File: src/rtl/mmio_rd_req_scheduler.sv
// MMIO read-request scheduler: buffers decoded read requests, issues them under an
// outstanding-read allowance, and watches the oldest outstanding read for a timeout.
module mmio_rd_req_scheduler #(
  parameter int FIFO_DEPTH       = 4,
  parameter int READ_ALLOWANCE   = 1,
  parameter int TAG_WIDTH        = 10,
  parameter int LOWER_ADDR_WIDTH = 7,
  parameter int TIMEOUT_CYCLES   = 4096
) (
  input  logic                        clk,
  input  logic                        rst_n,
  input  logic                        in_rd_valid,
  output logic                        in_rd_ready,
  input  logic [TAG_WIDTH-1:0]        in_rd_tag,
  input  logic [1:0]                  in_rd_length,
  input  logic [15:0]                 in_rd_req_id,
  input  logic [LOWER_ADDR_WIDTH-1:0] in_rd_lower_addr,
  input  logic [2:0]                  in_rd_attr,
  input  logic [2:0]                  in_rd_tc,
  output logic                        o_tlp_rd,
  output logic [TAG_WIDTH-1:0]        o_tlp_rd_tag,
  output logic [1:0]                  o_tlp_rd_length,
  output logic [15:0]                 o_tlp_rd_req_id,
  output logic [LOWER_ADDR_WIDTH-1:0] o_tlp_rd_lower_addr,
  output logic [2:0]                  o_tlp_attr,
  output logic [2:0]                  o_tlp_tc,
  input  logic                        i_cpl_done,
  output logic                        o_fake_rsp_req,
  output logic [3:0]                  o_outstanding,
  output logic                        o_cpl_err
);

  // state     | meaning
  // T_IDLE    | nothing outstanding, timer cleared
  // T_COUNT   | timing the oldest outstanding read
  // T_EXPIRED | fake completion requested, waiting for the bridge's completion
  localparam logic [1:0] T_IDLE    = 2'd0;
  localparam logic [1:0] T_COUNT   = 2'd1;
  localparam logic [1:0] T_EXPIRED = 2'd2;

  localparam int AW = $clog2(FIFO_DEPTH);
  localparam int CW = AW + 1;
  localparam int TW = $clog2(TIMEOUT_CYCLES);
  localparam int DW = TAG_WIDTH + 2 + 16 + LOWER_ADDR_WIDTH + 3 + 3;
  localparam logic [TW-1:0] TMAX = TW'(TIMEOUT_CYCLES - 1);

  logic [DW-1:0] mem_q [FIFO_DEPTH];
  logic [AW-1:0] wr_ptr_q, wr_ptr_d, rd_ptr_q, rd_ptr_d;
  logic [CW-1:0] count_q, count_d;
  logic [DW-1:0] dout_q, dout_d;
  logic          rd_q;
  logic [3:0]    out_q, out_d;
  logic          err_q, err_d;
  logic [1:0]    state_q, state_d;
  logic [TW-1:0] timer_q, timer_d;
  logic          fake_q, fake_d;
  logic          push, pop, dec;

  assign in_rd_ready = count_q < CW'(FIFO_DEPTH);
  assign push        = in_rd_valid && in_rd_ready;
  assign pop         = (count_q != '0) && (out_q < 4'(READ_ALLOWANCE));
  // A completion with nothing outstanding is an error and must not underflow the count.
  assign dec         = i_cpl_done && (out_q != 4'd0);

  always_ff @(posedge clk) begin
    if (push) mem_q[wr_ptr_q] <= {in_rd_tag, in_rd_length, in_rd_req_id,
                                  in_rd_lower_addr, in_rd_attr, in_rd_tc};
  end

  always_comb begin
    wr_ptr_d = push ? wr_ptr_q + AW'(1) : wr_ptr_q;
    rd_ptr_d = pop ? rd_ptr_q + AW'(1) : rd_ptr_q;
    count_d  = count_q + CW'(push) - CW'(pop);
    dout_d   = pop ? mem_q[rd_ptr_q] : dout_q;
    out_d    = out_q + 4'(pop) - 4'(dec);
    err_d    = err_q | (i_cpl_done && (out_q == 4'd0));
  end

  always_comb begin
    state_d = state_q;
    timer_d = timer_q;
    fake_d  = 1'b0;
    case (state_q)
      T_IDLE: begin
        timer_d = '0;
        if (out_d != 4'd0) state_d = T_COUNT;
      end
      T_COUNT: begin
        if (i_cpl_done) begin
          timer_d = '0;
          state_d = (out_d != 4'd0) ? T_COUNT : T_IDLE;
        end else if (timer_q == TMAX) begin
          fake_d  = 1'b1;
          state_d = T_EXPIRED;
        end else begin
          timer_d = timer_q + TW'(1);
        end
      end
      T_EXPIRED: begin
        if (i_cpl_done) begin
          timer_d = '0;
          state_d = (out_d != 4'd0) ? T_COUNT : T_IDLE;
        end
      end
      default: begin
        state_d = T_IDLE;
        timer_d = '0;
      end
    endcase
  end

  always_ff @(posedge clk or negedge rst_n) begin
    if (!rst_n) begin
      wr_ptr_q <= '0;
      rd_ptr_q <= '0;
      count_q  <= '0;
      dout_q   <= '0;
      rd_q     <= 1'b0;
      out_q    <= 4'd0;
      err_q    <= 1'b0;
      state_q  <= T_IDLE;
      timer_q  <= '0;
      fake_q   <= 1'b0;
    end else begin
      wr_ptr_q <= wr_ptr_d;
      rd_ptr_q <= rd_ptr_d;
      count_q  <= count_d;
      dout_q   <= dout_d;
      rd_q     <= pop;
      out_q    <= out_d;
      err_q    <= err_d;
      state_q  <= state_d;
      timer_q  <= timer_d;
      fake_q   <= fake_d;
    end
  end

  assign {o_tlp_rd_tag, o_tlp_rd_length, o_tlp_rd_req_id,
          o_tlp_rd_lower_addr, o_tlp_attr, o_tlp_tc} = dout_q;
  assign o_tlp_rd       = rd_q;
  assign o_outstanding  = out_q;
  assign o_cpl_err      = err_q;
  assign o_fake_rsp_req = fake_q;

endmodule

File: config.mk
export PLATFORM = ihp-sg13g2
export DESIGN_NAME = mmio_rd_req_scheduler
export DESIGN_NICKNAME = d
export VERILOG_FILES = /design/src/rtl/mmio_rd_req_scheduler.sv
export SDC_FILE = /design/constraint.sdc
export NUM_CORES = 1
export LEC_CHECK = 0
export ABC_CLOCK_PERIOD_IN_PS = 1330
export BUFFER_PORTS_ARGS = -buffer_cell sg13g2_buf_2
export CORE_MARGIN = 17
export CORE_UTILIZATION = 25
export DETAILED_ROUTE_END_ITERATION = 8
export GPL_ROUTABILITY_DRIVEN = 0
export PLACE_DENSITY = 0.37
export SLEW_MARGIN = 20
export SYNTH_ARGS = -nofsm -noshare
export SYNTH_HDL_FRONTEND = slang
export SYNTH_SLANG_ARGS = --single-unit
File: constraint.sdc
create_clock -name clk -period 1.33 [get_ports clk]
set_input_delay 0.0665 -clock clk [delete_from_list [all_inputs] [get_ports clk]]
set_output_delay 0.0665 -clock clk [all_outputs]
set_load 0.1 [all_outputs]
==> reports/qor.csv, run 1 <==
stage,metric,value,unit
outcome,status,"complete, no violations",
clock_network,Longest Clk Path Bufs,3,
drt,First DRT Iteration DRCs,217,
critical_path,Worst EP required,1500,ps
global_routing,largest net degree at the start of global routing,9,
drt,via count,5767,
floorplanning,Die Span Y,304,um
synth,syn avg cell area,28.2,um^2
timing,Final Critical Period,1210,ps
power,sequential share of power,50.5,%
floorplanning,die area,92500,um^2
layout,Final Net Count,1058,
place,Placed Instances,929,
clock_network,latest clock arrival within the worst-skew pair,300,ps
critical_path,worst r2r src,timer_q[2],
timing,setup ws final,117,ps
floorplanning,tap cells,0,
critical_path,CP Launch Type,flip-flop,
floorplanning,Die Wd,304,um
power,Net Switching,7.26,mW
synth,Syn Std Cell Area,18200,um^2
layout,"commonest non-fill, non-tap cell in the layout",dfrbpq_1,
critical_path,FF-to-FF path depth,5,
critical_path,Crit. End Element,flip-flop,
floorplanning,core area,71400,um^2
timing,Achievable Freq,824,MHz
global_routing,antenna violations before repair,0,
timing,Slew headroom,86.5,%
timing,final-report hold violation count,0,
synth,count of different cell masters after synthesis,31,
clock_network,root buffer cell,buf_8,
synth,Ys Warns,1,
drt,DRC violations left,0,
timing,pins over their fanout limit,0,
run,total of max-cap violations,0,
drt,Total Routed Length,33500,um
power,Overall Power,29.5,mW
drt,DR pass1 iterations,4,
synth,Synth Instances,648,
power,internal power,22.3,mW
global_routing,GRT Total Usage,4.81,%
floorplanning,Rows,70,
power,Sw Ratio,24.6,%
drt,Via density,5.68,
critical_path,crit path capture,timer_q[7],
clock_network,CTS tree,done,
layout,area delta synth->final,26.8,%
drt,ANT nets after route,0,
critical_path,reg2reg setup slack,120,ps
global_routing,first-pass GRT wire length,50300,um
timing,worst slew pin tran,338,ps
power,Worst VDD drop,9790,uV
power,PD cells,1280,nW/um^2
timing,unrepaired setup endpoints after global routing,no,
place,DP Worst Slack,60.4,ps
clock_network,Clock transition at path regs,30,ps
floorplanning,Starting Density,25.6,%
timing,clock skew,6.78,ps
power,clock share of power,21.3,%
critical_path,crit path DAT,1390,ps
layout,share of cells above drive strength 1,19.0,%
drt,wire per inst,33.0,um
timing,Slew Limit Fails,0,
layout,Non-Filler Instances,1015,
place,PortBufs,93,
power,Combinational Power Share,28.2,%
global_routing,vias in the first global route,6746,
global_routing,total grt overflow,0,
synth,"Seq/Total Area, Yosys",62.6,%
critical_path,end of the worst register-to-register path,timer_q[7],
min_path,Tightest Hold Check Type,in2async,
critical_path,Crit Path Max Fanout,6,
synth,register bit total from synthesis,233,
floorplanning,Ports,94,
critical_path,Setup CP Type,reg2reg,
place,Post-DP HPWL,24500,um
layout,most frequent cells in the layout,"dfrbpq_1, mux2_1, tiehi, buf_2",
clock_network,CTS buffer count,39,
timing,setup_tns,0,ps
clock_network,H-tree depth,3,
layout,diode count,0,
critical_path,Worst Setup SP,timer_q[2],
timing,setup-violating endpoint count in the final report,0,
timing,Tcrit/Tclk final,91.2,%
clock_network,CTS Sinks,233,
power,leak pwr,3180,nW
## cell usage after synthesis
cell | n | area, um^2
a21o_1 | 4 | 50.8
a21oi_1 | 10 | 90.7
a221oi_1 | 1 | 14.5
a22oi_1 | 6 | 65.1
and2_1 | 1 | 9.07
and3_1 | 3 | 38.1
and4_1 | 2 | 29.0
buf_1 | 19 | 138
buf_2 | 25 | 227
buf_4 | 3 | 43.5
buf_8 | 1 | 23.6
dfrbpq_1 | 233 | 11400
inv_1 | 13 | 70.8
mux2_1 | 206 | 3740
mux4_1 | 41 | 1560
nand2_1 | 8 | 58.1
nand2b_1 | 4 | 36.3
nand3_1 | 8 | 72.6
nand4_1 | 2 | 21.8
nor2_1 | 15 | 109
nor2_2 | 1 | 10.9
nor2b_2 | 1 | 12.7
nor3_1 | 9 | 81.6
nor4_1 | 1 | 10.9
o21ai_1 | 19 | 172
or2_1 | 3 | 27.2
or2_2 | 1 | 10.9
or4_1 | 1 | 14.5
tiehi | 1 | 7.26
xnor2_1 | 4 | 58.1
xor2_1 | 2 | 29.0
## kinds of logic after synthesis
family                    after synthesis  synth area share [%]
buffers and inverters                  61                  2.75
DFF                                   233                  62.6
xor gates and xnor gates                6                 0.477
AOI/OAI and AO/OA                      40                  2.16
muxes                                 247                  29.0
and+or+nand+nor                        60                  2.97
other                                   1                0.0398
## power by group through the flow
stage | clock (mW) | combinational [mW] | sequential (mW)
3_5_place_dp | 0 | 8.40 | 15.0
3_3_place_gp | 0 | 8.40 | 15.1
6_report | 6.28 | 8.32 | 14.9
4_1_cts | 6.43 | 8.52 | 15.0
2_1_floorplan | 0 | 4.80 | 16.5
5_1_grt | 6.71 | 8.95 | 15.2
## metrics by stage
step                hold slack [ps]  cell area (um^2)  util [%]
floorplan                       164             19500         -
global placement                294             20700      29.1
detailed placement              290             20700      29.1
CTS                            33.9             23100      32.4
global route                   66.6             23100      32.4
finish                         77.6             23100      32.4
## layout make-up
cell class,instances,area (um^2)
Timing Repair Buffer,209,2430
Clock inverter,1,5.44
Tie cell,164,1190
Multi-Input combinational cell,353,6320
Inverter,13,70.8
Sequential cell,233,11400
Fill cell,4476,48200
Clock buffer,42,1710
## sequential cells by signal, summed over array words and instances (netlist names)
name	cells
mem_q	164
dout_q	41
timer_q	12
o_outstanding	4
count_q	3
rd_ptr_q	2
state_q	2
wr_ptr_q	2
o_cpl_err	1
o_fake_rsp_req	1
o_tlp_rd	1
## worst min path at each step
stage,startpoint,slack (ps),cells after the start,endpoint
6_report,rst_n,80,1,state_q[0]
5_1_grt,i_cpl_done,70,4,o_outstanding[1]
4_1_cts,i_cpl_done,30,4,o_outstanding[1]
3_5_place_dp,in_rd_req_id[10],290,2,mem_q[3][23]
3_3_place_gp,in_rd_req_id[2],290,2,mem_q[3][15]
2_1_floorplan,rst_n,160,0,count_q[0]
## metal layers
metal / GRT usage, % / vias up / part of all wire (%) / routed length [um]
Metal2: 10.8 / 2568 / 51 / 17200
Metal3: 8.66 / 25 / 48 / 16200
Metal4: 0 / 4 / 0.22 / 73
Metal5: 0 / - / 0.024 / 8
Metal1: - / 3170 / - / -
## critical path: stages, from the launching register on
cell and delay [ps]:
dfrbpq_1 210, and4_1 190, nand4_1 230, or2_2 240
a21o_1 140, a21oi_1 70
## timing repair
item / in CTS / in global routing
endpoints found under the setup margin: 0 / 8
hold endpoints to repair: 164 / 0
setup buffers: 0 / 2
hold buffers: 41 / 0
resized for setup: 0 / 1
Power figures use the tool's default switching activity.
==> run 2: changes to the inputs <==
Settings changed: CORE_MARGIN 17 to 25.
==> reports/qor.csv, run 2 (synthesized netlist as in run 1, its figures left out) <==
stage,metric,value,unit
layout,most frequent cells in the layout,"dfrbpq_1, mux2_1, tiehi, buf_2",
floorplanning,die area,103000,um^2
layout,Largest regs,"mem_q (164), dout_q (41), timer_q (12)",
layout,"Core Util, Final",32.1,%
clock_network,CTS Sinks,233,
critical_path,CP max stage delay,240,ps
timing,Tcrit/Tclk final,90.0,%
layout,number of flip-flops under the largest register name,164,
timing,worst slew pin tran,346,ps
clock_network,H-tree depth,3,
timing,setup ws final,133,ps
floorplanning,tap cells,0,
drt,DR pass1 iterations,4,
power,internal power,22.3,mW
power,Combinational Power Share,28.3,%
drt,Total Routed Length,35400,um
clock_network,CTS tree,done,
critical_path,Crit Path Max Fanout,8,
timing,Slew Limit Fails,0,
timing,pins over their fanout limit,0,
global_routing,vias in the first global route,6628,
layout,multi-input logic area,6320,um^2
place,PortBufs,93,
critical_path,crit path capture,dout_q[36],
clock_network,latest clock arrival within the worst-skew pair,300,ps
power,leak pwr,3230,nW
place,DP Area,20800,um^2
global_routing,antenna violations before repair,0,
power,Sw Ratio,24.6,%
layout,share of cells above drive strength 1,19.2,%
clock_network,cts repair resizes,0,
floorplanning,Ports,94,
critical_path,CP Launch Type,flip-flop,
power,Net Switching,7.28,mW
outcome,status,"complete, no violations",
drt,First DRT Iteration DRCs,210,
clock_network,Clock transition at path regs,30,ps
drt,Via density,5.65,
global_routing,largest net degree at the start of global routing,9,
layout,Non-Filler Instances,1020,
clock_network,CTS buffer count,39,
power,sequential share of power,50.5,%
drt,via count,5761,
min_path,Tightest Hold Check Type,in2async,
floorplanning,Die Span Y,320,um
global_routing,total grt overflow,0,
drt,wire per inst,34.7,um
layout,Top reg by flops,mem_q,
place,Placed Instances,935,
critical_path,end of the worst register-to-register path,dout_q[36],
critical_path,worst-path cell chain,or4_1 -> nor2_1 -> buf_4 -> buf_2 -> mux2_1,
layout,fill cell count,4554,
place,DP Worst Slack,109,ps
critical_path,Setup CP Type,reg2reg,
critical_path,reg2reg setup slack,130,ps
timing,clock skew,12.4,ps
timing,Slew headroom,86.2,%
power,clock share of power,21.2,%
timing,setup_tns,0,ps
critical_path,FF-to-FF path depth,5,
layout,diode count,0,
global_routing,first-pass GRT wire length,52200,um
timing,setup-violating endpoint count in the final report,0,
floorplanning,Die Wd,320,um
layout,area delta synth->final,27.2,%
power,Worst VDD drop,8750,uV
critical_path,worst r2r src,o_outstanding[2],
layout,final non-filler cell area,23200,um^2
layout,Final Net Count,1063,
critical_path,crit path DAT,1370,ps
critical_path,Worst Setup SP,o_outstanding[2],
drt,DRC violations left,0,
clock_network,root buffer cell,buf_8,
run,total of max-cap violations,0,
drt,ANT nets after route,0,
timing,Achievable Freq,836,MHz
critical_path,Critical-path top delay cell,or4_1,
timing,unrepaired setup endpoints after global routing,no,
timing,final-report hold violation count,0,
floorplanning,core area,72300,um^2
layout,Storage cell area,11400,um^2
critical_path,Worst EP required,1500,ps
critical_path,Crit. End Element,flip-flop,
place,Post-DP HPWL,26100,um
clock_network,Longest Clk Path Bufs,3,
timing,Final Critical Period,1200,ps
global_routing,GRT Total Usage,4.55,%
floorplanning,Rows,71,
layout,"commonest non-fill, non-tap cell in the layout",dfrbpq_1,
floorplanning,Starting Density,25.2,%
power,PD cells,1270,nW/um^2
==> run 2: cell types whose count changed in the layout (fill, tap and decap cells not counted), sizes merged <==
| cell | change |
|---|---|
| buf | +5 |
==> run 2: repair_timing <==
action                     4_1_cts  5_1_grt
setup buffers                    0        1
hold endpoints to repair       163        0
setup endpoints to repair        0        1
hold buffers                    41        0
==> run 2: layer usage <==
metal	wire length (um)	track usage (%)	share of wire, %	up-vias
Metal4	12	0	0.034	0
Metal5	0	0	0	-
Metal1	-	-	-	3184
Metal3	16600	7.82	47	9
Metal2	18800	10.6	53	2568
==> run 2: through the flow <==
stage                     hold slack (ps)  power, mW
after floorplan                       164       21.3
after global placement                289       23.6
after detailed placement              290       23.6
after CTS                            50.5       30.0
after global routing                 78.6       30.9
final                                84.8       29.6
==> run 2: worst min path at each step <==
stage / from / endpoint / slack [ps] / cells after the start
4_1_cts: i_cpl_done / o_outstanding[0] / 50 / 5
3_5_place_dp: in_rd_lower_addr[5] / mem_q[1][11] / 290 / 2
6_report: rst_n / dout_q[39] / 80 / 1
2_1_floorplan: rst_n / count_q[0] / 160 / 0
3_3_place_gp: timer_q[7] / timer_q[7] / 290 / 2
5_1_grt: rst_n / dout_q[23] / 80 / 1
==> run 2: power groups by stage <==
| stage | registers [mW] | clock network [mW] | logic (mW) |
|---|---|---|---|
| after CTS | 15.0 | 6.41 | 8.58 |
| after detailed placement | 15.1 | 0 | 8.48 |
| after global placement | 15.1 | 0 | 8.47 |
| after global routing | 15.3 | 6.67 | 9.01 |
| final | 14.9 | 6.26 | 8.38 |
| after floorplan | 16.5 | 0 | 4.80 |
==> run 2: worst max-delay path, delay by kind of cell, from the launching register on <==
kind	cells	cell delay (ps)
buffers and inverters	2	310
DFF	1	210
muxes	1	190
and+or+nand+nor	2	370
==> run 2: layout make-up <==
type	instances	share of cell area, %
inverters	13	0.305
clock inverters	1	0.0235
repair buffers	214	10.7
multi-input cells	353	27.2
tie cells	164	5.13
flip-flops and latches	233	49.2
clock buffers	42	7.37
==> run 3: changes to the inputs <==
Settings changed: GPL_TIMING_DRIVEN from default to 0, RECOVER_POWER from default to 100, SETUP_SLACK_MARGIN from default to 0.5.
==> reports/qor.csv, run 3 (synthesized netlist as in run 1, its figures left out) <==
stage,metric,value,unit
min_path,Hold Startpoint,in_rd_valid,
timing,unrepaired setup endpoints after global routing,yes,
critical_path,Bufs and invs on worst path,6,
critical_path,Worst EP required,1500,ps
critical_path,Crit Path Max Fanout,6,
clock_network,CTS Sinks,233,
floorplanning,die area,103000,um^2
timing,setup-violating endpoint count in the final report,0,
layout,fill cell count,4432,
timing,Slew headroom,81.7,%
floorplanning,tap cells,0,
layout,final non-filler cell area,25800,um^2
clock_network,CTS tree,done,
min_path,Tightest Hold Check Type,in2reg,
layout,area delta synth->final,41.2,%
drt,wire per inst,34.3,um
drt,Via density,5.47,
floorplanning,Ports,94,
clock_network,root buffer cell,buf_8,
layout,Final Net Count,1154,
drt,Total Routed Length,38100,um
layout,most frequent cells in the layout,"dfrbpq_1, mux2_1, tiehi, buf_1, buf_16",
timing,Tcrit/Tclk final,93.2,%
critical_path,Worst path top cell family by delay,buffers and inverters,
timing,hold slack,112,ps
outcome,status,"complete, no violations",
place,Post-DP HPWL,26800,um
critical_path,Setup CP Type,reg2reg,
critical_path,Critical-path top delay cell,or4_1,
critical_path,CP Launch Type,flip-flop,
place,DP Area,21300,um^2
layout,share of cells above drive strength 1,18.0,%
power,leak pwr,3140,nW
layout,Storage cell area,11400,um^2
global_routing,first-pass GRT wire length,55500,um
critical_path,crit path DAT,1410,ps
power,Worst VDD drop,14800,uV
critical_path,worst-path cell chain,buf_8 -> or4_1 -> buf_1 -> nor2_2 -> buf_8 -> buf_16 -> buf_16 -> buf_4 -> mux2_1,
timing,Final Critical Period,1240,ps
floorplanning,Rows,71,
critical_path,Worst Setup SP,o_outstanding[2],
layout,"commonest non-fill, non-tap cell in the layout",dfrbpq_1,
layout,Top reg by flops,mem_q,
drt,DR pass1 iterations,4,
critical_path,worst r2r src,o_outstanding[2],
timing,Achievable Freq,806,MHz
drt,via count,6074,
timing,pins over their fanout limit,0,
floorplanning,core area,72300,um^2
run,total of max-cap violations,0,
drt,DRC violations left,0,
clock_network,Clock transition at path regs,30,ps
clock_network,latest clock arrival within the worst-skew pair,300,ps
floorplanning,Die Span Y,320,um
timing,worst slew pin tran,459,ps
drt,First DRT Iteration DRCs,160,
critical_path,Crit. End Element,flip-flop,
global_routing,antenna violations before repair,0,
timing,Slew Limit Fails,0,
layout,diode count,0,
drt,ANT nets after route,0,
clock_network,Longest Clk Path Bufs,3,
global_routing,GRT Total Usage,4.89,%
global_routing,largest net degree at the start of global routing,9,
power,PD cells,1200,nW/um^2
global_routing,vias in the first global route,6981,
floorplanning,Starting Density,25.2,%
clock_network,H-tree depth,3,
floorplanning,Die Wd,320,um
timing,setup_tns,0,ps
timing,clock skew,9.76,ps
critical_path,CP max stage delay,200,ps
layout,multi-input logic area,6360,um^2
layout,number of flip-flops under the largest register name,164,
place,PortBufs,92,
layout,Largest regs,"mem_q (164), dout_q (41), timer_q (12)",
timing,final-report hold violation count,0,
global_routing,total grt overflow,0,
clock_network,CTS buffer count,39,
-- run 3: changes by cell type in the layout (fill, tap and decap cells not counted), moves of 4 or more --
cell	change
buf_2	-65
buf_16	+46
buf_1	+97
nor2_1	-4
buf_8	+13
nor2_2	+4
-- run 3: stage by stage --
step | cells | worst slack [ps] | total power, mW | util (%)
3_3_place_gp | 903 | -231 | 23.7 | 29.1
2_1_floorplan | 811 | 90.3 | 21.7 | -
3_5_place_dp | 946 | -725 | 23.8 | 29.5
6_report | 1111 | 89.8 | 30.9 | 35.6
5_1_grt | 1111 | 10.9 | 32.3 | 35.6
4_1_cts | 1089 | 79.6 | 31.5 | 35.7
-- run 3: timing repair --
action,4_1_cts,5_1_grt
pin swaps,7,11
hold buffers,41,0
resized for setup,160,88
setup endpoints to repair,248,275
hold endpoints to repair,164,0
setup buffers,59,22
-- run 3: worst paths after layout --
kind	to	cells after the start	slack, ps
max	dout_q[37]	9	90
min	count_q[2]	4	110
max reg2reg	dout_q[37]	9	90
min reg2reg	timer_q[7]	2	280
max in group asynchronous	dout_q[16]	4	450
min in group asynchronous	dout_q[29]	2	310
-- run 3: tightest hold or removal path, cell delays in order --
cell and delay, ps:
buf_2 70, and3_1 100, o21ai_1 90, o21ai_1 40
-- run 3: where the power goes --
part / internal [mW] / switching, mW
Sequential: 13.9 / 0.997
Clock: 4.10 / 2.17
Combinational: 5.32 / 4.43
Total: 23.3 / 7.60
-- run 3: metal layers --
metal   routed length (um)  GRT usage, %  up-vias
Metal1                   -             -     3375
Metal2               20300          11.4     2689
Metal3               17700          8.40       10
Metal4                  48             0        0
Metal5                   0             0        -
-- run 3: area by class of cell --
class	count	area share (%)
Sequential cell	233	44.3
Multi-Input combinational cell	353	24.7
Timing Repair Buffer	257	14.7
Clock buffer	42	6.63
Buffer	48	4.64
Tie cell	164	4.62
Inverter	13	0.324
Clock inverter	1	0.0211
